[config.mk]
export PLATFORM = asap7
export DESIGN_NAME = hit_judge
export DESIGN_NICKNAME = d
export VERILOG_FILES = /design/src/rtl/hit_judge.sv
export SDC_FILE = /design/constraint.sdc
export NUM_CORES = 1
export LEC_CHECK = 0
export BUFFER_PORTS_ARGS = -buffer_cell BUFx2_ASAP7_75t_R
export CAP_MARGIN = 10
export CORE_UTILIZATION = 60
export CORNER = BC
export DETAILED_ROUTE_END_ITERATION = 10
export GPL_ROUTABILITY_DRIVEN = 1
export PLACE_DENSITY = 0.84
export SETUP_SLACK_MARGIN = 40.0
export SYNTH_ARGS = -nofsm -noshare
export SYNTH_HDL_FRONTEND = slang
export SYNTH_SLANG_ARGS = --single-unit
export TNS_END_PERCENT = 5
[constraint.sdc]
# times in ps, capacitances in fF
create_clock -name clk -period 1560 [get_ports clk]
set_input_delay 312 -clock clk [delete_from_list [all_inputs] [get_ports clk]]
set_output_delay 312 -clock clk [all_outputs]
set_load 1 [all_outputs]
[src/rtl/hit_judge.sv]
// hit_judge: four-lane rhythm-game judge. Each lane keeps a three-step note
// window, turns key rising edges into PERFECT/GOOD judgements, flags notes
// that age out as MISS, and the top accumulates score, combo and max combo.

// Per-lane note window and judgement; strobes are registered, the *_nxt
// copies feed the shared score/combo arithmetic in the same cycle.
module hit_lane (
  input  logic clk,
  input  logic rst_n,
  input  logic clr,
  input  logic beat,
  input  logic note,
  input  logic press,
  output logic perfect,
  output logic good,
  output logic miss,
  output logic perfect_nxt,
  output logic good_nxt,
  output logic miss_nxt
);
  logic [2:0] win, win_c, win_n;

  // Judge the pre-shift window, clear the consumed note, then shift on a beat.
  always_comb begin
    perfect_nxt = press & win[1];
    good_nxt    = press & ~win[1] & (win[2] | win[0]);
    win_c       = win;
    if (perfect_nxt)          win_c[1] = 1'b0;
    else if (good_nxt & win[2]) win_c[2] = 1'b0;
    else if (good_nxt)        win_c[0] = 1'b0;
    miss_nxt = beat & win_c[2];
    win_n    = beat ? {win_c[1:0], note} : win_c;
  end

  // Window and strobe registers; clr empties the lane outside a running song.
  always_ff @(posedge clk or negedge rst_n) begin
    if (!rst_n) begin
      win     <= '0;
      perfect <= 1'b0;
      good    <= 1'b0;
      miss    <= 1'b0;
    end else if (clr) begin
      win     <= '0;
      perfect <= 1'b0;
      good    <= 1'b0;
      miss    <= 1'b0;
    end else begin
      win     <= win_n;
      perfect <= perfect_nxt;
      good    <= good_nxt;
      miss    <= miss_nxt;
    end
  end
endmodule

module hit_judge #(
  parameter int PERFECT_PTS = 3,
  parameter int GOOD_PTS    = 1
) (
  input  logic        clk,
  input  logic        rst_n,
  input  logic        game_active,
  input  logic        beat_pulse,
  input  logic [3:0]  chart_data,
  input  logic [3:0]  key_press,
  output logic [3:0]  hit_perfect,
  output logic [3:0]  hit_good,
  output logic [3:0]  hit_miss,
  output logic [15:0] score,
  output logic [7:0]  combo,
  output logic [7:0]  max_combo
);
  localparam int NUM_LANES = 4;

  logic                 game_prev;
  logic [NUM_LANES-1:0] key_prev;
  logic                 start, run;
  logic [NUM_LANES-1:0] press_ev;
  logic [NUM_LANES-1:0] p_nxt, g_nxt, m_nxt;
  logic [2:0]           pc, gc;
  logic [18:0]          score_sum;
  logic [15:0]          score_n;
  logic [8:0]           combo_sum;
  logic [7:0]           combo_n;

  // Judging only runs from the second active cycle on; the start cycle clears.
  assign start    = game_active & ~game_prev;
  assign run      = game_active & game_prev;
  assign press_ev = key_press & ~key_prev & {NUM_LANES{run}};

  // Edge registers track inputs continuously so a key held across start
  // does not count as a press.
  always_ff @(posedge clk or negedge rst_n) begin
    if (!rst_n) begin
      game_prev <= 1'b0;
      key_prev  <= '0;
    end else begin
      game_prev <= game_active;
      key_prev  <= key_press;
    end
  end

  genvar l;
  generate
    for (l = 0; l < NUM_LANES; l++) begin : g_lane
      hit_lane u_lane (
        .clk         (clk),
        .rst_n       (rst_n),
        .clr         (~run),
        .beat        (beat_pulse & run),
        .note        (chart_data[l]),
        .press       (press_ev[l]),
        .perfect     (hit_perfect[l]),
        .good        (hit_good[l]),
        .miss        (hit_miss[l]),
        .perfect_nxt (p_nxt[l]),
        .good_nxt    (g_nxt[l]),
        .miss_nxt    (m_nxt[l])
      );
    end
  endgenerate

  // Hit counts and saturating next values for score and combo.
  always_comb begin
    pc = '0;
    gc = '0;
    for (int i = 0; i < NUM_LANES; i++) begin
      pc = pc + 3'(p_nxt[i]);
      gc = gc + 3'(g_nxt[i]);
    end
    score_sum = {3'b000, score} + 19'(PERFECT_PTS * pc) + 19'(GOOD_PTS * gc);
    score_n   = (score_sum > 19'd65535) ? 16'hFFFF : score_sum[15:0];
    combo_sum = {1'b0, combo} + 9'(pc) + 9'(gc);
    if (|m_nxt)                  combo_n = 8'd0;
    else if (combo_sum > 9'd255) combo_n = 8'd255;
    else                         combo_n = combo_sum[7:0];
  end

  // Score state: cleared at game start, held while the game is stopped.
  always_ff @(posedge clk or negedge rst_n) begin
    if (!rst_n) begin
      score     <= '0;
      combo     <= '0;
      max_combo <= '0;
    end else if (start) begin
      score     <= '0;
      combo     <= '0;
      max_combo <= '0;
    end else if (run) begin
      score     <= score_n;
      combo     <= combo_n;
      max_combo <= (combo_n > max_combo) ? combo_n : max_combo;
    end
  end
endmodule
==> run summary, run 1 <==
setup ws final - 650 ps
H-tree Lvls - 3
Final Instance Count excl. Fillers - 643
hold path cells - 1
Setup Viol. Count Final - 0
CP max FO - 22
Vias/cell - 7.27
DRC marker count from the first detailed-route iteration - 166
main combinational cell family by area after synthesis - compound AO/OA/AOI/OAI gates
I/O Buffers - 55
Gate Count Post-Synth - 466
Largest stage delay, worst path - 64 ps
Buf/Inv on CP - 3
Slowest-stage cell, CP - FAx1
routed via count - 4675
largest net degree at the start of global routing - 62
core footprint - 102 um^2
Worst-path clk slew - 24 ps
Worst path top cell family by delay - simple AND/OR/NAND/NOR gates
Starting Density - 61.7%
slew margin rel. - 33.6%
Arrival @ worst endpoint - 943 ps
asr flop ratio synth - 100%
worst slack, placed - 607 ps
All-Layer GR Usage - 10.3%
Root Buffer - BUFx2
outcome - finished clean
VDD IR max - 0.563 mV
fin crit share - 58.3%
first-pass GRT wire length - 2010 um
skew final - 3.90 ps
GR Overflow Total - 0
Initial DRT Pass Iterations - 4
Leak - 38.3 nW
WL per Instance - 1.91 um
# diodes - 0
Slew @ Worst Pin - 212 ps
Num CTS Buffers - 9
Register-to-Register Path Depth - 21
setup TNS - 0 ps
worst path required time - 1592 ps
Nets - 584
DIE AREA - 150 um^2
cell area after layout - 71.3 um^2
Placement Cell Area - 69.7 um^2
Ys Warns - 1
kind of critical path - input port to flop
sequential area share after synthesis - 36.7%
Crit Reg-Reg Startpoint - game_prev
xor/xnor share of the synthesized area - 6.42%
Die W - 12.2 um
gpl congestion - 0.547
fillers - 543
Reg-to-Reg End - score[15]
Period minus WS final - 910 ps
RSZ-0062 raised after global routing - no
Final Hold Fails - 0
fin. max-slew vios - 0
Reg2Reg Setup Slack - 804 ps
Hold Path Sink - g_lane[1].u_lane.good
die height - 12.2 um
# Max-Cap Violations - 0
crit-path cells - BUFx2 > NAND2x1 > OR3x1 > FAx1 > AND5x2 > XNOR2x2 > INVx3 > FAx1 > XNOR2x2 > OR2x2 > FAx1 > INVx1 > MAJx2 > OAI22x1 > FAx1 > OR4x1 > OR3x1 > OR3x1 > OR3x1 > OAI21x1 > OA21x2
Remaining DRCs - 0
simple-gate portion of the synthesized area - 19.3%
Post-CTS Resized - 0
Post-DRT Antenna Nets - 0
dpl cells - 627
Post-CTS Setup Bufs - 0
post-synthesis adder-cell area fraction - 3.64%
share of cells above drive strength 1 - 32.5%
min-delay src - g_lane[1].u_lane.win[0]
fmax - 1100 MHz
DRT Wirelength - 1230 um
Synth cell types - 45
Worst setup SP type - input port
FF+latch count, synth - 61
number of placement rows - 37
worst-skew pair later-pin latency - 46 ps
Final HPWL DP - 919 um
synthesized area - 62.9 um^2
Clock Path Buffers - 2
vias in the first global route - 4356
syn_area_per_cell - 0.135 um^2
min-delay worst type - flop to flop
Compound-Gate Fraction of Synth Area - 25.1%
CTS tree - done
element type at the critical path end - flop
Clock Sink Count - 61
PwrDens - 1260 nW/um^2
Post-synth top flop - DFFASRHQNx1
I/O Pins - 56
CTS hold repair buffers - 0
synthesis-to-layout area growth - 13.3%
[synthesized netlist by cell type, drive strengths merged, types with 7 or more instances]
| cell | number | area share [%] |
|---|---|---|
| FA | 8 | 2.6 |
| XNOR2 | 24 | 6.2 |
| OR2 | 9 | 1.3 |
| NAND2 | 25 | 3.6 |
| INV | 78 | 5.5 |
| AND3 | 12 | 1.9 |
| AO21 | 35 | 4.9 |
| AO32 | 11 | 2.0 |
| OA21 | 24 | 3.9 |
| NOR2 | 12 | 1.7 |
| AO22 | 9 | 1.9 |
| AOI21 | 14 | 2.6 |
| AO221 | 7 | 1.6 |
| DFFASRHQN | 61 | 37 |
| OR3 | 23 | 3.2 |
| BUF | 28 | 3.2 |
| OA211 | 8 | 1.5 |
| AND2 | 28 | 4.0 |
[cell type report]
class                   count  area, um^2  area share, %
multi-input cells         298        34.2           48.0
flip-flops and latches     61        23.1           32.4
repair buffers             55        4.01           5.62
inverters                  78        3.47           4.87
tie cells                  61        2.67           3.74
well taps                  74        2.16           3.03
clock buffers              12        1.30           1.82
clock inverters             4       0.335          0.470
[report_power, final]
part	internal (W)	total, W	switching, W
sequential	0.0000339	0.0000347	0.000000788
clock	0.0000207	0.0000442	0.0000235
combinational	0.00000340	0.0000110	0.00000752
[worst max path at each step]
stage,from,to,slack [ps],cells after the start
global route,game_active,score[15],633,21
CTS,game_active,score[15],655,21
global placement,game_active,score[15],623,21
finish,game_active,score[15],650,21
detailed placement,game_active,score[15],607,21
floorplan,game_active,score[15],672,22
[placed cells by master, fill, tap and decap left out, drive strengths merged, types with 7 or more instances in the layout]
cell and count:
TIEHI 61, OA211 8, AO21 35, AO22 9, OA21 24, NAND2 25
DFFASRHQN 61, AND3 12, AND2 28, FA 8, NOR2 12, AOI21 14
OR3 23, BUF 67, OR2 9, XNOR2 24, AO32 11, AO221 7
INV 82
[kinds of logic after synthesis]
logic type	after synthesis
fa+ha+maj	13
compound gates	133
flops	61
simple gates	127
buf+inv	106
xor+xnor	25
other cells	1
[registers in the layout, indices dropped and copies added (netlist names)]
register and count:
score 16, g_lane.u_lane.win 12, combo 8, max_combo 8, g_lane.u_lane.good 4, g_lane.u_lane.miss 4
g_lane.u_lane.perfect 4, key_prev 4, game_prev 1
[through the flow]
| step | utilization, % | total power (W) | hold slack (ps) |
|---|---|---|---|
| floorplan | - | 0.0000440 | 45.0 |
| global placement | 68.3 | 0.0000465 | 48.7 |
| detailed placement | 68.3 | 0.0000466 | 50.0 |
| CTS | 69.9 | 0.0000899 | 47.9 |
| global route | 69.9 | 0.0000924 | 49.1 |
| finish | 69.9 | 0.0000899 | 48.8 |
[metal layers]
metal / share of wire (%) / global-route usage (%) / wire, um
M2: 34 / 22.6 / 415
M3: 52 / 21.9 / 643
M4: 11 / 2.46 / 134
M5: 3.0 / 3.26 / 37
M6: 0 / 0 / 0
M7: 0 / 0 / 0
Power figures use the tool's default switching activity.
==> run 2, diff against run 1 <==
--- a/config.mk
+++ b/config.mk
@@ -7,11 +7,11 @@
 export LEC_CHECK = 0
 export BUFFER_PORTS_ARGS = -buffer_cell BUFx2_ASAP7_75t_R
 export CAP_MARGIN = 10
-export CORE_UTILIZATION = 60
+export CORE_UTILIZATION = 54
 export CORNER = BC
 export DETAILED_ROUTE_END_ITERATION = 10
 export GPL_ROUTABILITY_DRIVEN = 1
-export PLACE_DENSITY = 0.84
+export PLACE_DENSITY = 0.8
 export SETUP_SLACK_MARGIN = 40.0
 export SYNTH_ARGS = -nofsm -noshare
 export SYNTH_HDL_FRONTEND = slang
==> constraint.sdc (replaced) <==
# times in ps, capacitances in fF
create_clock -name clk -period 785 [get_ports clk]
set_input_delay 157 -clock clk [delete_from_list [all_inputs] [get_ports clk]]
set_output_delay 157 -clock clk [all_outputs]
set_load 1 [all_outputs]
==> run summary, run 2 (same netlist as run 1, synthesis figures left out) <==
outcome - finished clean
vias in the first global route - 4223 (-3.1%)
Root Buffer - BUFx4
# diodes - 0 (unchanged)
min-delay src - g_lane[1].u_lane.win[0]
DIE AREA - 164 um^2 (+9.2%)
Biggest register - score
core footprint - 113 um^2 (+11%)
worst-skew pair later-pin latency - 46 ps (about the same)
first-pass GRT wire length - 1990 um (-1.4%)
Nets - 588 (+0.68%)
DRC marker count from the first detailed-route iteration - 116 (-30%)
Setup Viol. Count Final - 0 (unchanged)
Worst path top cell family by delay - simple AND/OR/NAND/NOR gates
setup TNS - 0 ps (unchanged)
Post-CTS Setup Bufs - 0 (unchanged)
largest net degree at the start of global routing - 62 (unchanged)
Final HPWL DP - 909 um (-1.1%)
slew margin rel. - 33.0% (-0.58 points)
H-tree Lvls - 3 (unchanged)
die height - 12.8 um (+4.5%)
min-delay worst type - flop to flop
max reg flops - 16 (unchanged)
Post-CTS Resized - 0 (unchanged)
Largest stage delay, worst path - 69 ps (+5 ps)
Leak - 38.8 nW (+1.3%)
All-Layer GR Usage - 9.21% (-1.1 points)
gpl congestion - 0.593 (+8.5%)
I/O Pins - 56 (unchanged)
Period minus WS final - 711 ps
Crit Reg-Reg Startpoint - game_prev
kind of critical path - input port to flop
worst path required time - 817 ps (-776 ps)
Buf/Inv on CP - 3 (unchanged)
Slowest-stage cell, CP - FAx1
Final Instance Count excl. Fillers - 651 (+1.2%)
VDD IR max - 1.16 mV (+110%)
CP max FO - 9 (-59%)
Starting Density - 55.6% (-6.1 points)
RSZ-0062 raised after global routing - no
number of placement rows - 39 (+5.4%)
crit-path cells - BUFx2 > NAND2x1 > OR3x1 > FAx1 > AND5x2 > XNOR2x2 > INVx3 > FAx1 > XNOR2x2 > OR2x2 > FAx1 > INVx1 > MAJx2 > OAI22x1 > FAx1 > OR4x1 > OR3x1 > OR3x1 > OR3x1 > OAI21x1 > OA21x2
Initial DRT Pass Iterations - 4 (unchanged)
fillers - 583 (+7.4%)
commonest non-fill, non-tap cell in the layout - INVx1
PwrDens - 2590 nW/um^2 (+110%)
I/O Buffers - 55 (unchanged)
Clock Sink Count - 61 (unchanged)
synthesis-to-layout area growth - 14.4%
dpl cells - 635 (+1.3%)
DRT Wirelength - 1210 um (-1.4%)
GR Overflow Total - 0 (unchanged)
Post-DRT Antenna Nets - 0 (unchanged)
Worst setup SP type - input port
CTS hold repair buffers - 0 (unchanged)
WL per Instance - 1.86 um (-2.6%)
Worst-path clk slew - 15 ps (-9 ps)
Vias/cell - 7.04 (-3.2%)
Clock Path Buffers - 2 (unchanged)
Remaining DRCs - 0 (unchanged)
element type at the critical path end - flop
CTS tree - done
beginning of the critical path - game_active
fin crit share - 90.6%
Num CTS Buffers - 9 (unchanged)
fin. max-slew vios - 0 (unchanged)
Die W - 12.8 um (+4.5%)
routed via count - 4582 (-2.0%)
Largest regs - score x16, g_lane.u_lane.win x12
highest-count cells in the layout ignoring fill and taps - 76 x INVx1, 61 x DFFASRHQNx1, 61 x TIEHIx1
Slew @ Worst Pin - 214 ps (+1.86 ps)
# Max-Cap Violations - 0 (unchanged)
skew final - 2.92 ps (-0.978 ps)
share of cells above drive strength 1 - 33.0% (+0.47 points)
worst hold margin - 50.5 ps (+1.68 ps)
Arrival @ worst endpoint - 742 ps (-200 ps)
Final Hold Fails - 0 (unchanged)
fmax - 1410 MHz
-- run 2: cell count changes in the layout (fill, tap and decap cells not counted), sizes merged --
cell	change
BUF	+6
INV	-2
-- run 2: per-layer routing --
layer	vias up	GRT usage (%)	routed length [um]
M2	2530	20.8	431
M7	-	0	0
M3	313	18.7	614
M5	0	2.88	33
M1	1702	-	-
M6	0	0	0
M4	37	2.72	133
-- run 2: cell type report --
class	instances	area, um^2	area share [%]
inverters	78	3.47	4.82
well taps	78	2.27	3.16
clock buffers	14	1.65	2.29
clock inverters	2	0.175	0.243
flip-flops and latches	61	23.1	32.1
repair buffers	59	4.36	6.06
tie cells	61	2.67	3.71
multi-input cells	298	34.2	47.6
-- run 2: final timing paths --
| kind | endpoint | slack (ps) | cells past startpoint |
|---|---|---|---|
| hold reg to reg | g_lane[1].u_lane.good | 50 | 1 |
| setup / recovery | score[15] | 74 | 21 |
| min in group asynchronous | score[4] | 150 | 1 |
| max in group asynchronous | combo[5] | 589 | 1 |
| setup reg to reg | score[15] | 92 | 21 |
| hold / removal | g_lane[1].u_lane.good | 50 | 1 |
-- run 2: where the power goes --
part	switching, W	total (W)	internal (W)
Clock	0.0000430	0.0000949	0.0000519
Sequential	0.00000152	0.0000693	0.0000678
Combinational	0.0000150	0.0000222	0.00000720
Total	0.0000595	0.000186	0.000127
-- run 2: stage by stage --
step / util, % / setup WS, ps / power (W) / area (um^2)
detailed placement: 62.0 / 32.9 / 0.0000932 / 70.1
finish: 63.6 / 74.2 / 0.000186 / 72.0
floorplan: - / 51.9 / 0.0000873 / 65.6
global route: 63.6 / 61.4 / 0.000192 / 72.0
CTS: 63.6 / 77.9 / 0.000187 / 72.0
global placement: 62.0 / 40.2 / 0.0000929 / 70.1
==> run 3, diff against run 2 <==
--- a/config.mk
+++ b/config.mk
@@ -6,7 +6,7 @@
 export NUM_CORES = 1
 export LEC_CHECK = 0
 export BUFFER_PORTS_ARGS = -buffer_cell BUFx2_ASAP7_75t_R
-export CAP_MARGIN = 10
+export CORE_MARGIN = 2
 export CORE_UTILIZATION = 54
 export CORNER = BC
 export DETAILED_ROUTE_END_ITERATION = 10
==> constraint.sdc (replaced) <==
# times in ps, capacitances in fF
create_clock -name clk -period 785 [get_ports clk]
set_input_delay 117.75 -clock clk [delete_from_list [all_inputs] [get_ports clk]]
set_output_delay 117.75 -clock clk [all_outputs]
set_load 1 [all_outputs]
==> run summary, run 3 (same netlist as run 1, synthesis figures left out) <==
sequential share of power - 35.9% (-1.3 points)
max reg flops - 16 (unchanged)
Reg2Reg Setup Slack - 126 ps (+34 ps)
skew final - 2.98 ps (+0.0616 ps)
Clock Sink Count - 61 (unchanged)
vias in the first global route - 4235 (+0.28%)
hold path cells - 1 (unchanged)
Largest stage delay, worst path - 70 ps (about the same)
Biggest register - score
Setup Viol. Count Final - 0 (unchanged)
# diodes - 0 (unchanged)
Slowest-stage cell, CP - FAx1
clock power share - 52.3% (+1.4 points)
number of placement rows - 39 (unchanged)
Num CTS Buffers - 9 (unchanged)
Vias/cell - 7.14 (+1.5%)
Crit Reg-Reg Startpoint - game_prev
fillers - 602 (+3.3%)
worst hold margin - 48.6 ps (-1.88 ps)
worst path required time - 816 ps (about the same)
min-delay worst type - flop to flop
GR Overflow Total - 0 (unchanged)
fin util - 64.0% (+0.39 points)
combinational power share - 11.8% (about the same)
Slew @ Worst Pin - 222 ps (+7.79 ps)
Placement Cell Area - 70.1 um^2 (unchanged)
Final Hold Fails - 0 (unchanged)
Reg-to-Reg End - score[15]
Starting Density - 55.9% (+0.28 points)
Root Buffer - BUFx4
I/O Buffers - 55 (unchanged)
Worst setup SP type - input port
DIE AREA - 219 um^2 (+34%)
Period minus WS final - 686 ps (-24.6 ps)
core footprint - 113 um^2 (-0.50%)
fin. max-slew vios - 0 (unchanged)
Sw Ratio - 31.1% (-0.79 points)
largest net degree at the start of global routing - 62 (unchanged)
I/O Pins - 56 (unchanged)
Int Power - 0.000132 W (+4.1%)
kind of critical path - input port to flop
Post-CTS Resized - 0 (unchanged)
H-tree Lvls - 3 (unchanged)
footprint of the multi-input gates - 34.2 um^2 (unchanged)
crit-path cells - BUFx2 > NAND2x1 > OR3x1 > FAx1 > AND5x2 > XNOR2x2 > INVx3 > FAx1 > XNOR2x2 > OR2x2 > FAx1 > INVx1 > MAJx2 > OAI22x1 > FAx1 > OR4x1 > OR3x1 > OR3x1 > OR3x1 > OAI21x1 > OA21x2
slew margin rel. - 30.6% (-2.4 points)
outcome - finished clean
Post-CTS Setup Bufs - 0 (unchanged)
Final HPWL DP - 974 um (+7.1%)
# Max-Cap Violations - 0 (unchanged)
first-pass GRT wire length - 2040 um (+2.6%)
Nets - 588 (unchanged)
Largest regs - score x16, g_lane.u_lane.win x12
beginning of the critical path - game_active
Leak - 38.8 nW (+0.25%)
crit path capture - score[15]
synthesis-to-layout area growth - 14.5%
DRC marker count from the first detailed-route iteration - 103 (-11%)
DRT Wirelength - 1270 um (+4.9%)
sw power - 0.0000597 W (+0.35%)
fin crit share - 87.4% (-3.1 points)
fmax - 1460 MHz (+3.6%)
highest-count cells in the layout ignoring fill and taps - 76 x INVx1, 61 x DFFASRHQNx1, 61 x TIEHIx1
RSZ-0062 raised after global routing - no
CTS tree - done
Worst-path clk slew - 15 ps (about the same)
Initial DRT Pass Iterations - 3 (-1)
CTS hold repair buffers - 0 (unchanged)
All-Layer GR Usage - 7.10% (-2.1 points)
Die W - 14.8 um (+16%)
share of cells above drive strength 1 - 32.9% (-0.12 points)
die height - 14.8 um (+16%)
VDD IR max - 1.51 mV (+31%)
gpl congestion - 0.612 (+3.2%)
element type at the critical path end - flop
worst-skew pair later-pin latency - 46 ps (about the same)
commonest non-fill, non-tap cell in the layout - INVx1
Post-DRT Antenna Nets - 0 (unchanged)
Register-to-Register Path Depth - 21 (unchanged)
routed via count - 4642 (+1.3%)
Remaining DRCs - 0 (unchanged)
WL per Instance - 1.96 um (+5.0%)
setup TNS - 0 ps (unchanged)
cell area after layout - 72.0 um^2 (+0.10%)
Sequential Area - 23.1 um^2 (unchanged)
Arrival @ worst endpoint - 717 ps (-25 ps)
Clock Path Buffers - 2 (unchanged)
PwrDens - 2660 nW/um^2 (+2.8%)
CP max FO - 14 (+5)
==> run 3: cell types whose count changed in the layout (fill, tap and decap cells not counted) <==
cell    previous run  this run
BUFx12             1         2
BUFx2             57        55
INVx3              2         3
INVx4              2         1
==> run 3: power by group through the flow <==
stage	combinational, W	clock, W	sequential [W]
after floorplan	0.0000167	0	0.0000706
after global routing	0.0000239	0.000105	0.0000689
after detailed placement	0.0000224	0	0.0000707
after CTS	0.0000225	0.000101	0.0000689
final	0.0000227	0.000100	0.0000689
after global placement	0.0000222	0	0.0000707
==> run 3: area by class of cell <==
cell class                 count  share of cell area [%]
clock buffer                  13                    2.41
inverter                      78                    4.82
timing repair buffer          59                    6.05
multi-input combinational    298                    47.5
clock inverter                 2                   0.223
tap                           78                    3.16
sequential                    61                    32.1
tie                           61                    3.70
==> run 3: critical path, delay by kind of cell <==
family / cells / cell delay, ps
simple gates: 8 / 266
buf+inv: 3 / 38
fa+ha+maj: 5 / 174
xor+xnor: 2 / 70
compound gates: 3 / 41
==> run 3: worst min path at each step <==
stage / from / endpoint / slack [ps]
finish: g_lane[1].u_lane.win[0] / g_lane[1].u_lane.good / 49
global route: g_lane[1].u_lane.win[0] / g_lane[1].u_lane.good / 50
CTS: g_lane[1].u_lane.win[0] / g_lane[1].u_lane.good / 49
detailed placement: g_lane[1].u_lane.win[0] / g_lane[1].u_lane.good / 50
global placement: score[14] / score[14] / 50
floorplan: g_lane[1].u_lane.win[0] / g_lane[1].u_lane.good / 45
==> run 3: metrics by stage <==
step	setup WS [ps]	instances	total power [W]
2_1_floorplan	91.2	526	0.0000873
3_3_place_gp	65.5	635	0.0000929
3_5_place_dp	57.7	635	0.0000932
4_1_cts	104	650	0.000192
5_1_grt	84.5	650	0.000198
6_report	98.7	650	0.000192
==> run 3: layer usage <==
| metal | vias up | GRT usage [%] | wire [um] |
|---|---|---|---|
| M7 | - | 0.187 | 2 |
| M2 | 2553 | 15.7 | 458 |
| M1 | 1705 | - | - |
| M5 | 2 | 1.98 | 43 |
| M4 | 44 | 2.27 | 139 |
| M3 | 336 | 14.5 | 629 |
| M6 | 2 | 0 | 0 |
